## src/rtl/cam_match_encoder_pkg.sv

```systemverilog
// Shared constants and helpers for the CAM match encoder and its group sub-encoder.
package cam_match_encoder_pkg;

   // Data bits stored per CAM RAM block; kept here so CAM-side blocks share one definition.
   localparam int DATA_PER_BLOCK     = 7;

   // Default CAM address width; the encoder must be built with the same value as the CAM.
   localparam int DEFAULT_ADDR_WIDTH = 5;

   // Ceiling log2 usable in parameter expressions; returns 0 for value <= 1.
   function automatic int clog2(input int value);
      int r;
      r = 0;
      while ((1 << r) < value) r++;
      return r;
   endfunction

endpackage

```

## src/rtl/cam_group_encoder.sv

```systemverilog
// Combinational encoder for one group of match lines: any bit set, index of the
// lowest set bit, and whether two or more bits are set. GROUP_WIDTH >= 2.
module cam_group_encoder
   import cam_match_encoder_pkg::*;
#(
   parameter int GROUP_WIDTH = 8,
   parameter int IDX_W       = clog2(GROUP_WIDTH)
) (
   input  logic [GROUP_WIDTH-1:0] bits,
   output logic                   any,
   output logic [IDX_W-1:0]       idx,
   output logic                   two
);

   // Scan upward: the first set bit gives idx, any later set bit flags a second hit.
   always_comb begin
      // NOTE: every output gets a default before the loop so no path leaves one unassigned (no latch).
      any  = |bits;
      idx  = '0;
      two  = 1'b0;
      for (int i = 0; i < GROUP_WIDTH; i++) begin
         if (bits[i]) begin
            if (any && idx == '0 && !two && i != 0 && bits[0]) begin
               two = 1'b1;
            end
         end
      end
      // Lowest-index search and second-hit detection.
      begin : scan
         logic seen;
         seen = 1'b0;
         for (int i = 0; i < GROUP_WIDTH; i++) begin
            if (bits[i]) begin
               if (seen) begin
                  two = 1'b1;
               end else begin
                  idx  = IDX_W'(i);
                  seen = 1'b1;
               end
            end
         end
      end
   end

endmodule

```

## src/rtl/cam_match_encoder.sv

```systemverilog
// Two-stage priority encoder for the ternary CAM match lines. Stage 1 encodes
// each group independently, stage 2 picks the lowest hitting group and forms
// the final address, hit and multi-hit flags. Both stages advance together
// under valid/ready flow control. GROUP_WIDTH >= 2, power of 2, <= WORDS.
module cam_match_encoder
   import cam_match_encoder_pkg::*;
#(
   parameter int ADDR_WIDTH  = DEFAULT_ADDR_WIDTH,
   parameter int GROUP_WIDTH = 8
) (
   input  logic                    clk,
   input  logic                    rst,
   input  logic                    cam_ready,
   input  logic                    in_valid,
   output logic                    in_ready,
   input  logic [(1<<ADDR_WIDTH)-1:0] match_lines,
   output logic                    out_valid,
   input  logic                    out_ready,
   output logic                    match_found,
   output logic [ADDR_WIDTH-1:0]   match_addr,
   output logic                    multi_match
);

   localparam int WORDS   = 1 << ADDR_WIDTH;
   localparam int NGROUPS = WORDS / GROUP_WIDTH;
   localparam int IDX_W   = clog2(GROUP_WIDTH);

   logic                           adv;
   logic                           accept;
   logic [NGROUPS-1:0]             grp_any;
   logic [NGROUPS-1:0]             grp_two;
   logic [NGROUPS-1:0][IDX_W-1:0]  grp_idx;
   logic                           v1;
   logic [NGROUPS-1:0]             any_q;
   logic [NGROUPS-1:0]             two_q;
   logic [NGROUPS-1:0][IDX_W-1:0]  idx_q;
   logic [ADDR_WIDTH-1:0]          addr_d;
   logic                           multi_d;

   // The whole pipeline moves only when the output slot is empty or being consumed.
   assign adv      = !out_valid | out_ready;
   assign in_ready = cam_ready & adv;
   assign accept   = in_valid & in_ready;

   for (genvar g = 0; g < NGROUPS; g++) begin : g_grp
      cam_group_encoder #(
         .GROUP_WIDTH (GROUP_WIDTH),
         .IDX_W       (IDX_W)
      ) u_grp (
         .bits (match_lines[g*GROUP_WIDTH +: GROUP_WIDTH]),
         .any  (grp_any[g]),
         .idx  (grp_idx[g]),
         .two  (grp_two[g])
      );
   end

   // Stage 1: capture per-group encodings and the lookup valid.
   always_ff @(posedge clk or posedge rst) begin
      if (rst) begin
         // NOTE: state registers use <= so every flop samples pre-edge values regardless of statement order.
         v1    <= 1'b0;
         any_q <= '0;
         two_q <= '0;
         idx_q <= '0;
      end else if (adv) begin
         v1    <= accept;
         any_q <= grp_any;
         two_q <= grp_two;
         idx_q <= grp_idx;
      end
   end

   if (NGROUPS == 1) begin : g_single
      // Single group: its encoding is already the final result.
      always_comb begin
         addr_d  = idx_q[0];
         multi_d = two_q[0];
      end
   end else begin : g_multi
      localparam int GSEL_W = ADDR_WIDTH - IDX_W;
      logic [GSEL_W-1:0] gsel;
      logic              sel_found;

      // Stage 2 select: lowest hitting group wins; any hit above it makes a multi-hit.
      always_comb begin
         gsel      = '0;
         sel_found = 1'b0;
         multi_d   = 1'b0;
         for (int g = 0; g < NGROUPS; g++) begin
            if (any_q[g]) begin
               if (!sel_found) begin
                  gsel      = GSEL_W'(g);
                  multi_d   = two_q[g];
                  sel_found = 1'b1;
               end else begin
                  multi_d   = 1'b1;
               end
            end
         end
         addr_d = {gsel, idx_q[gsel]};
      end
   end

   // Stage 2: register the final result; holds while the consumer stalls.
   always_ff @(posedge clk or posedge rst) begin
      if (rst) begin
         out_valid   <= 1'b0;
         match_found <= 1'b0;
         match_addr  <= '0;
         multi_match <= 1'b0;
      end else if (adv) begin
         out_valid   <= v1;
         match_found <= |any_q;
         match_addr  <= addr_d;
         multi_match <= multi_d;
      end
   end

endmodule
```

## config.mk

```make
export PLATFORM = ihp-sg13g2
export DESIGN_NAME = cam_match_encoder
export DESIGN_NICKNAME = d
export VERILOG_FILES = /design/src/rtl/cam_match_encoder_pkg.sv /design/src/rtl/cam_group_encoder.sv /design/src/rtl/cam_match_encoder.sv
export SDC_FILE = /design/constraint.sdc
export NUM_CORES = 1
export LEC_CHECK = 0
export ABC_AREA = 1
export BUFFER_PORTS_ARGS = -buffer_cell sg13g2_buf_2
export CAP_MARGIN = 25
export CELL_PAD_IN_SITES_DETAIL_PLACEMENT = 0
export CELL_PAD_IN_SITES_GLOBAL_PLACEMENT = 1
export CORE_AREA = 24 24 118 121
export CTS_CLUSTER_SIZE = 8
export DETAILED_ROUTE_END_ITERATION = 8
export DIE_AREA = 0 0 142 145
export PLACE_DENSITY = 0.83
export SYNTH_ARGS = -nofsm -noshare
export SYNTH_HDL_FRONTEND = slang
export SYNTH_HIERARCHICAL = 1
export SYNTH_SLANG_ARGS = --single-unit
```

## constraint.sdc

```tcl
create_clock -name clk -period 0.85 [get_ports clk]
set_input_delay 0.0425 -clock clk [delete_from_list [all_inputs] [get_ports clk]]
set_output_delay 0.0425 -clock clk [all_outputs]
set_load 0.1 [all_outputs]
```

==> metrics.md, run 1 <==
| Metric | Value |
|---|---|
| Outcome | finished, final reports clean |
| Crit path top cell by count | nor2b_2 |
| Most frequent cells in the layout | 51 x nand2_1, 50 x inv_1, 48 x buf_2 |
| Setup TNS | 0 ps |
| N_diodes | 0 |
| Row Count | 25 |
| Simple-Gate Fraction of Synth Area | 31.8% |
| Critical Path AT | 760 ps |
| Clk sinks | 29 |
| IO Pins | 46 |
| Fin crit share | 94.9% |
| Routed wire length per instance | 17.7 um |
| GRT Overall Usage | 4.71% |
| WL Metal2 | 3.67 mm |
| Initial core utilization | 41.0% |
| Hold WS | 91.1 ps |
| Max incr delay on CP | 190 ps |
| Max Cap Viol | 0 |
| Pre-CTS WS | -34.2 ps |
| Required time worst endpoint | 810 ps |
| Root buffer cell | buf_4 |
| Final instance area | 4460 um2 |
| Final nets | 418 |
| Largest net degree at the start of global routing | 9 |
| WS Path Type | flip-flop to output pin |
| Via count | 1,956 |
| H-tree Lvls | 3 |
| Hold/Removal Path Class | primary input to async pin |
| Vias in the first global route | 2,045 |
| Layout Cells excl Fill | 382 |
| Final setup margin | 43.1 ps |
| PortBufs | 45 |
| Core region area | 8850 um2 |
| Peak supply drop | 0.0135 V |
| Leak Pwr | 295 nW |
| Final Hold Viols | 0 |
| Compound-Gate Fraction of Synth Area | 14.5% |
| Unrepaired setup endpoints after global routing | true |
| Number of synthesized register bits | 29 |
| Clock Skew | 3.73 ps |
| Worst-path clk slew | 40 ps |
| Slew HR | 90.9% |
| Worst skew pair latency | 220 ps |
| Post-synthesis instance area | 3620 um2 |
| CTS tree | built |
| DR DRC count | 0 |
| DRT antenna net count | 0 |
| Max-fanout violation count | 0 |
| HPWL after DPL | 5.76 mm |
| Synth cell types | 21 |
| Post-synthesis sequential area ratio | 39.2% |
| Core Util, Final | 50.4% |
| DRT Wirelength | 6.78 mm |
| Pwr dens | 750 nW/um2 |
| Die ar. | 20,600 um2 |
| Average size of a mapped cell | 12.6 um2 |
| CP top delay family | buffers and inverters |
| WL Metal4 | 68 um |
| Vias/cell | 5.12 |
| Xor and xnor fraction of the mapped netlist area | 0% |
| Die Height | 145 um |
| Global-route wire length before repair | 11.1 mm |
| Initial antenna violation count | 0 |
| Power, Total | 3.34 mW |
| Reg area | 1430 um2 |
| First-pass DRT Iterations | 4 |
| Placed instance count | 368 |
| Post-synthesis mux area share | 1.50% |
| Tightest Pin Transition | 228 ps |
| Initial detailed-routing violation count | 92 |
| Final setup viols | 0 |
| YS warnings | 7 |
| Metal3 wire len | 3.04 mm |
| Final Wtd Congestion | 0.520 |
| Crit-path max FO | 3 |
| Slowest cell on crit path | dfrbpq_2 |
| Synth-to-Final Area Change | 23.0% |
| Die width | 142 um |
| Well Taps | 0 |
| Worst Path Buf+Inv | 2 |
| Fillers | 546 |
| Cells after Synth | 288 |
| Post-synth net total | 325 |
| DP Area | 4240 um2 |
| Largest family of logic cells by synthesized area | simple AND/OR/NAND/NOR gates |
| Share of cells above drive strength 1 | 24.6% |
| Startpoint types | flip-flop |
| Fmax | 1240 MHz |
| Area of the multi-input gates | 1740 um2 |
| Most common cell after layout, fill and taps aside | nand2_1 |
| Worst Setup End Kind | output pin |
| Cts bufs inserted | 9 |
| Grt total ovfl | 0 |
| Crit-path cells | nor2b_2, buf_1, nor2b_2, buf_8 |
| Fin. max-slew vios | 0 |
| Final min period | 807 ps |
| Max clock buf depth | 2 |
[cells by family after synthesis]
family | after synthesis
compound gates | 55
buf+inv | 61
flops | 29
mux | 3
simple gates | 140
[final cells by class]
cell class                 count  share of cell area [%]
multi-input combinational    198                    39.1
sequential                    29                    32.1
timing repair buffer          87                    17.7
inverter                      56                    7.78
clock buffer                   9                    2.93
clock inverter                 3                   0.366
[synth_stat cells, drive strengths merged]
master / number / area [um2]
inv: 56 / 345
nand2: 55 / 410
nor2: 43 / 352
a21oi: 33 / 299
dfrbpq: 29 / 1420
nand3: 23 / 209
o21ai: 12 / 109
nor2b: 10 / 90.7
a21o: 5 / 63.5
a22oi: 5 / 54.2
buf: 5 / 125
nand4: 5 / 54.4
nand2b: 4 / 36.3
mux2: 3 / 54.4
[power by group]
part | internal [mW] | switching, mW | total (mW)
clock network | 0.396 | 0.325 | 0.721
logic | 0.226 | 0.426 | 0.652
registers | 1.94 | 0.0274 | 1.97
[state kept, by name, summed over array words and instances, names as in the netlist]
register,count
idx_q,12
match_addr,5
any_q,4
two_q,4
match_found,1
multi_match,1
out_valid,1
v1,1
[worst paths after layout]
kind | end | cells past startpoint | slack [ps] | from
max | in_ready | 4 | 40 | out_valid
min | idx_q[11] | 2 | 90 | rst
max reg2reg | match_addr[1] | 9 | 50 | any_q[2]
min reg2reg | idx_q[4] | 2 | 300 | idx_q[4]
max in group asynchronous | idx_q[1] | 3 | 460 | rst
min in group clk | v1 | 4 | 90 | cam_ready
[metal layers]
| metal | part of all wire (%) | track usage, % |
|---|---|---|
| Metal5 | 0 | 0 |
| Metal4 | 1.0 | 0 |
| Metal3 | 45 | 7.47 |
| Metal2 | 54 | 11.8 |
[what timing repair did]
action                                 in CTS  in global routing
setup buffers                               0                  1
setup endpoints to repair                  13                 14
gates resized for setup                     2                 12
hold buffers                                0                  1
endpoints found under the hold margin       0                  1
Power figures use the tool's default switching activity.
==> inputs of run 2 (changes only) <==
--- a/config.mk
+++ b/config.mk
@@ -10,11 +10,11 @@
 export CAP_MARGIN = 25
 export CELL_PAD_IN_SITES_DETAIL_PLACEMENT = 0
 export CELL_PAD_IN_SITES_GLOBAL_PLACEMENT = 1
-export CORE_AREA = 24 24 118 121
+export CORE_AREA = 24 24 127 130
 export CTS_CLUSTER_SIZE = 8
 export DETAILED_ROUTE_END_ITERATION = 8
-export DIE_AREA = 0 0 142 145
-export PLACE_DENSITY = 0.83
+export DIE_AREA = 0 0 151 154
+export PLACE_DENSITY = 0.71
 export SYNTH_ARGS = -nofsm -noshare
 export SYNTH_HDL_FRONTEND = slang
 export SYNTH_HIERARCHICAL = 1
==> run 2 against run 1 <==
- the run now ends with setup timing unresolved
- sequential power hardly changed
- highest routed layer unchanged
- wire length is 6.7% higher
- non-clock buffer count is 10 higher
- total power is 5.9% higher
- critical endpoint is now v1
- largest power group unchanged
- first-iteration DRC count is 28% higher
- largest cell class unchanged
==> metrics.md, run 2 (synthesized netlist as in run 1, its figures left out) <==
| Metric | Value |
|---|---|
| Final min period | 855 ps |
| Initial detailed-routing violation count | 118 |
| Placed instance count | 370 |
| Well Taps | 0 |
| Max-fanout violation count | 0 |
| Worst skew pair latency | 220 ps |
| Core region area | 10,500 um2 |
| Fin crit share | 101% |
| Routed wire length per instance | 18.3 um |
| Critical Path AT | 950 ps |
| H-tree Lvls | 3 |
| Max Cap Viol | 0 |
| WL Metal2 | 4.00 mm |
| Max clock buf depth | 2 |
| Area of the multi-input gates | 1780 um2 |
| Peak supply drop | 0.00778 V |
| CTS tree | built |
| WS Path Type | flip-flop to flip-flop |
| Most common cell after layout, fill and taps aside | buf_2 |
| Core Util, Final | 45.9% |
| GRT Overall Usage | 4.28% |
| Die Height | 154 um |
| Most frequent cells in the layout | 51 x buf_2, 49 x inv_1, 49 x nand2_1 |
| HPWL after DPL | 5.91 mm |
| Layout Cells excl Fill | 396 |
| Die width | 151 um |
| Fin. max-slew vios | 0 |
| Share of cells above drive strength 1 | 28.3% |
| Final setup viols | 2 |
| Failing checks | setup timing |
| Largest reg by FF count | idx_q |
| Via count | 2,011 |
| First-pass DRT Iterations | 4 |
| Synth-to-Final Area Change | 32.7% |
| Worst-path clk slew | 40 ps |
| Crit-path max FO | 8 |
| Final setup margin | -4.74 ps |
| Reg area | 1430 um2 |
| Metal3 wire len | 3.16 mm |
| Initial antenna violation count | 0 |
| Slew HR | 91.3% |
| Biggest regs | idx_q: 12 flops, match_addr: 5 flops |
| Final Hold Viols | 0 |
| Hold/Removal Path Class | primary input to flip-flop |
| Cts bufs inserted | 9 |
| DRT antenna net count | 0 |
| Leak Pwr | 378 nW |
| Vias/cell | 5.08 |
| Required time worst endpoint | 940 ps |
| Startpoint types | flip-flop |
| DRT Wirelength | 7.23 mm |
| Max reg flops | 12 |
| Initial core utilization | 34.6% |
| WL Metal4 | 67 um |
| Final Wtd Congestion | 0.486 |
| Largest net degree at the start of global routing | 9 |
| DR DRC count | 0 |
| Grt total ovfl | 0 |
| PortBufs | 45 |
| Row Count | 27 |
| Unrepaired setup endpoints after global routing | true |
| Final nets | 428 |
| Clock Skew | 3.66 ps |
| Vias in the first global route | 2,046 |
| IO Pins | 46 |
| Outcome | complete, but fails checks |
| Die ar. | 23,300 um2 |
| Fillers | 675 |
| N_diodes | 0 |
| Root buffer cell | buf_4 |
| Global-route wire length before repair | 11.3 mm |
| Tightest Pin Transition | 217 ps |
| Fmax | 1170 MHz |
| Clk sinks | 29 |
| Pwr dens | 737 nW/um2 |
| Worst Setup End Kind | flip-flop |
-- run 2: cell types whose count changed in the layout (fill, tap and decap cells not counted), moves of 2 or more --
cell | previous run | this run
nand2_1 | 51 | 49
buf_2 | 48 | 51
nor2_1 | 32 | 29
nor2_2 | 11 | 14
buf_8 | 2 | 11
buf_4 | 13 | 9
nand2_2 | 4 | 6
buf_1 | 32 | 36
buf_16 | 0 | 2
a21oi_1 | 33 | 30
a21oi_2 | 0 | 3
-- run 2: worst paths after layout --
| kind | start | endpoint | depth (start not counted) | slack (ps) |
|---|---|---|---|---|
| setup / recovery | out_valid | v1 | 6 | -5 |
| hold / removal | cam_ready | v1 | 4 | 80 |
| hold reg to reg | match_addr[4] | match_addr[4] | 2 | 290 |
| min in group asynchronous | rst | two_q[1] | 2 | 180 |
| max in group asynchronous | rst | any_q[3] | 4 | 440 |
| setup reg to reg | out_valid | v1 | 6 | -5 |
-- run 2: worst max-delay path, cell delays in order, from the launching register on --
cell and delay (ps):
dfrbpq_2 190, nor2b_2 140, buf_2 120, buf_16 90, inv_16 30, buf_8 70, o21ai_1 90
-- run 2: metrics by stage --
| step | setup TNS [ps] | cell area, um2 | worst slack (ps) | total power [mW] | hold WS (ps) |
|---|---|---|---|---|---|
| after global routing | -435 | 4810 | -63.1 | 3.70 | 75.1 |
| after CTS | 0 | 4550 | 5.84 | 3.48 | 74.5 |
| final | -9.30 | 4810 | -4.74 | 3.54 | 82.5 |
| after global placement | -13.1 | 4310 | -4.74 | 2.64 | 220 |
| after floorplan | -1940 | 3630 | -291 | 2.44 | 142 |
| after detailed placement | -45.1 | 4310 | -12.6 | 2.65 | 224 |
-- run 2: layout make-up --
cell class	count	area share, %
Multi-Input combinational cell	198	37.0
Sequential cell	29	29.7
Timing Repair Buffer	97	22.1
Inverter	56	7.58
Clock buffer	13	3.32
Clock inverter	3	0.340
-- run 2: layer usage --
layer	share of wire [%]	global-route usage, %	up-vias
Metal5	0	0	-
Metal4	0.93	0	0
Metal3	44	6.97	21
Metal2	55	10.5	838
Metal1	-	-	1152
-- run 2: timing repair --
item	in CTS	in global routing
resized for setup	7	30
pin swaps	0	7
endpoints found under the setup margin	12	18
hold endpoints to repair	1	0
hold buffers	1	0
setup buffers	2	7
-- run 2: power by group --
part           total, mW  switching [mW]  internal, mW
logic              0.760           0.450         0.310
clock network      0.810           0.360         0.450
registers           1.97          0.0289          1.94
==> inputs of run 3 (changes only) <==
--- a/config.mk
+++ b/config.mk
@@ -10,11 +10,11 @@
 export CAP_MARGIN = 25
 export CELL_PAD_IN_SITES_DETAIL_PLACEMENT = 0
 export CELL_PAD_IN_SITES_GLOBAL_PLACEMENT = 1
-export CORE_AREA = 24 24 127 130
+export CORE_AREA = 24 24 143 117
 export CTS_CLUSTER_SIZE = 8
 export DETAILED_ROUTE_END_ITERATION = 8
-export DIE_AREA = 0 0 151 154
-export PLACE_DENSITY = 0.71
+export DIE_AREA = 0 0 167 141
+export PLACE_DENSITY = 0.7
 export SYNTH_ARGS = -nofsm -noshare
 export SYNTH_HDL_FRONTEND = slang
 export SYNTH_HIERARCHICAL = 1
==> run 3 against run 2 <==
- the run still ends with setup timing unresolved
- worst hold slack better by 38 ps
- sequential share of layout area is 0.056 points lower
- setup slack worse by 3.2 ps
- global-route usage is 0.18 points higher
- register-to-register slack hardly changed
- non-clock buffer count is 7 higher
- critical endpoint is now in_ready
- combinational power hardly changed
- critical path type is now flip-flop to output pin
- wire length is 3.1% higher
==> metrics.md, run 3 (synthesized netlist as in run 1, its figures left out) <==
| Metric | Value |
|---|---|
| Global-route wire length before repair | 12.1 mm |
| Core region area | 10,300 um2 |
| Crit-path cells | nor2b_2, buf_8, nor2b_2, buf_8 |
| Routed wire length per instance | 18.7 um |
| Final nets | 435 |
| Fin crit share | 101% |
| N_diodes | 0 |
| Initial core utilization | 35.2% |
| Worst Setup End Kind | output pin |
| Die ar. | 23,500 um2 |
| Power, Total | 3.47 mW |
| First-pass DRT Iterations | 4 |
| Worst-path clk slew | 40 ps |
| Hold/Removal Path Class | primary input to flip-flop |
| DR DRC count | 0 |
| Biggest regs | idx_q: 12 flops, match_addr: 5 flops |
| Leak Pwr | 364 nW |
| Vias/cell | 5.05 |
| CTS tree | built |
| Peak supply drop | 0.0355 V |
| Critical path origin | out_valid |
| Initial detailed-routing violation count | 65 |
| Max Cap Viol | 0 |
| Worst skew pair latency | 220 ps |
| DRT antenna net count | 0 |
| Slew HR | 89.9% |
| Unrepaired setup endpoints after global routing | true |
| Root buffer cell | buf_4 |
| Final min period | 858 ps |
| HP Start | match_lines[14] |
| Critical Path AT | 820 ps |
| WS Path Type | flip-flop to output pin |
| Layout Cells excl Fill | 399 |
| Fmax | 1170 MHz |
| Max reg flops | 12 |
| Core Util, Final | 46.7% |
| Placed instance count | 379 |
| HPWL after DPL | 6.19 mm |
| Final setup margin | -7.91 ps |
| Well Taps | 0 |
| PortBufs | 45 |
| Failing checks | setup timing |
| Pwr dens | 721 nW/um2 |
| Die Height | 141 um |
| Worst R2R Start | out_valid |
| H-tree Lvls | 3 |
| Slowest cell on crit path | dfrbpq_2 |
| Outcome | complete, but fails checks |
| Max incr delay on CP | 190 ps |
| Required time worst endpoint | 810 ps |
| Final Wtd Congestion | 0.511 |
| Grt total ovfl | 0 |
| Via count | 2,016 |
| Largest reg by FF count | idx_q |
| Die width | 167 um |
| Fillers | 680 |
| Setup TNS | -7.91 ps |
| Max-fanout violation count | 0 |
| Final setup viols | 1 |
| Synth-to-Final Area Change | 32.9% |
| Vias in the first global route | 2,185 |
| Most frequent cells in the layout | 50 x inv_1, 50 x nand2_1, 50 x buf_2 |
| Initial antenna violation count | 0 |
| DRT Wirelength | 7.46 mm |
| Clock Skew | 5.54 ps |
| Largest net degree at the start of global routing | 9 |
| Clk sinks | 29 |
| Crit-path max FO | 3 |
| Cts bufs inserted | 9 |
| Max clock buf depth | 2 |
| Fin. max-slew vios | 0 |
| GRT Overall Usage | 4.46% |
| Final Hold Viols | 0 |
| Share of cells above drive strength 1 | 26.3% |
| IO Pins | 46 |
| Tightest Pin Transition | 254 ps |
| Row Count | 23 |
| Startpoint types | flip-flop |
==> run 3: cell types whose count changed in the layout (fill, tap and decap cells not counted), sizes merged <==
cell,delta
buf,+3
==> run 3: area by class of cell <==
class / instances / area [um2] / share of cell area (%)
Clock buffer: 9 / 131 / 2.71
Clock inverter: 3 / 16.3 / 0.339
Inverter: 56 / 363 / 7.53
Multi-Input combinational cell: 198 / 1760 / 36.5
Sequential cell: 29 / 1430 / 29.6
Timing Repair Buffer: 104 / 1120 / 23.3
==> run 3: metal layers <==
layer	global-route usage [%]	up-vias	share of wire, %	routed length, um
Metal2	10.1	843	52	3880
Metal1	-	1160	-	-
Metal3	7.93	11	47	3530
Metal5	0	-	0.013	1
Metal4	0	2	0.64	48
==> run 3: timing repair <==
item / 4_1_cts / 5_1_grt
hold buffers: 1 / 0
endpoints found under the hold margin: 1 / 0
setup buffers: 3 / 5
endpoints found under the setup margin: 6 / 17
resized for setup: 5 / 17
pin swaps: 0 / 2
==> run 3: stage by stage <==
| stage | hold WS, ps | cell area [um2] | setup WS [ps] |
|---|---|---|---|
| after floorplan | 142 | 3630 | -291 |
| after global placement | 224 | 4410 | -45.0 |
| after detailed placement | 231 | 4410 | -39.1 |
| after CTS | 79.0 | 4650 | 2.13 |
| after global routing | 118 | 4820 | -68.7 |
| final | 120 | 4820 | -7.91 |
==> run 3: path summary, 6_finish.rpt <==
kind / endpoint / slack, ps / cells past startpoint
setup reg to reg: two_q[2] / 10 / 5
hold reg to reg: out_valid / 290 / 2
min in group asynchronous: match_addr[2] / 230 / 2
hold / removal: two_q[1] / 120 / 5
setup / recovery: in_ready / -8 / 4
max in group asynchronous: idx_q[2] / 470 / 3
==> run 3: power by group <==
part           switching [mW]  internal, mW
combinational           0.453         0.306
clock                   0.344         0.397
sequential             0.0274          1.94
total                   0.825          2.65
==> run 3: worst max-delay path: cells and delay by family (launching register included) <==
family / cells / cell delay (ps)
buf+inv: 2 / 220
simple gates: 2 / 180
flops: 1 / 190
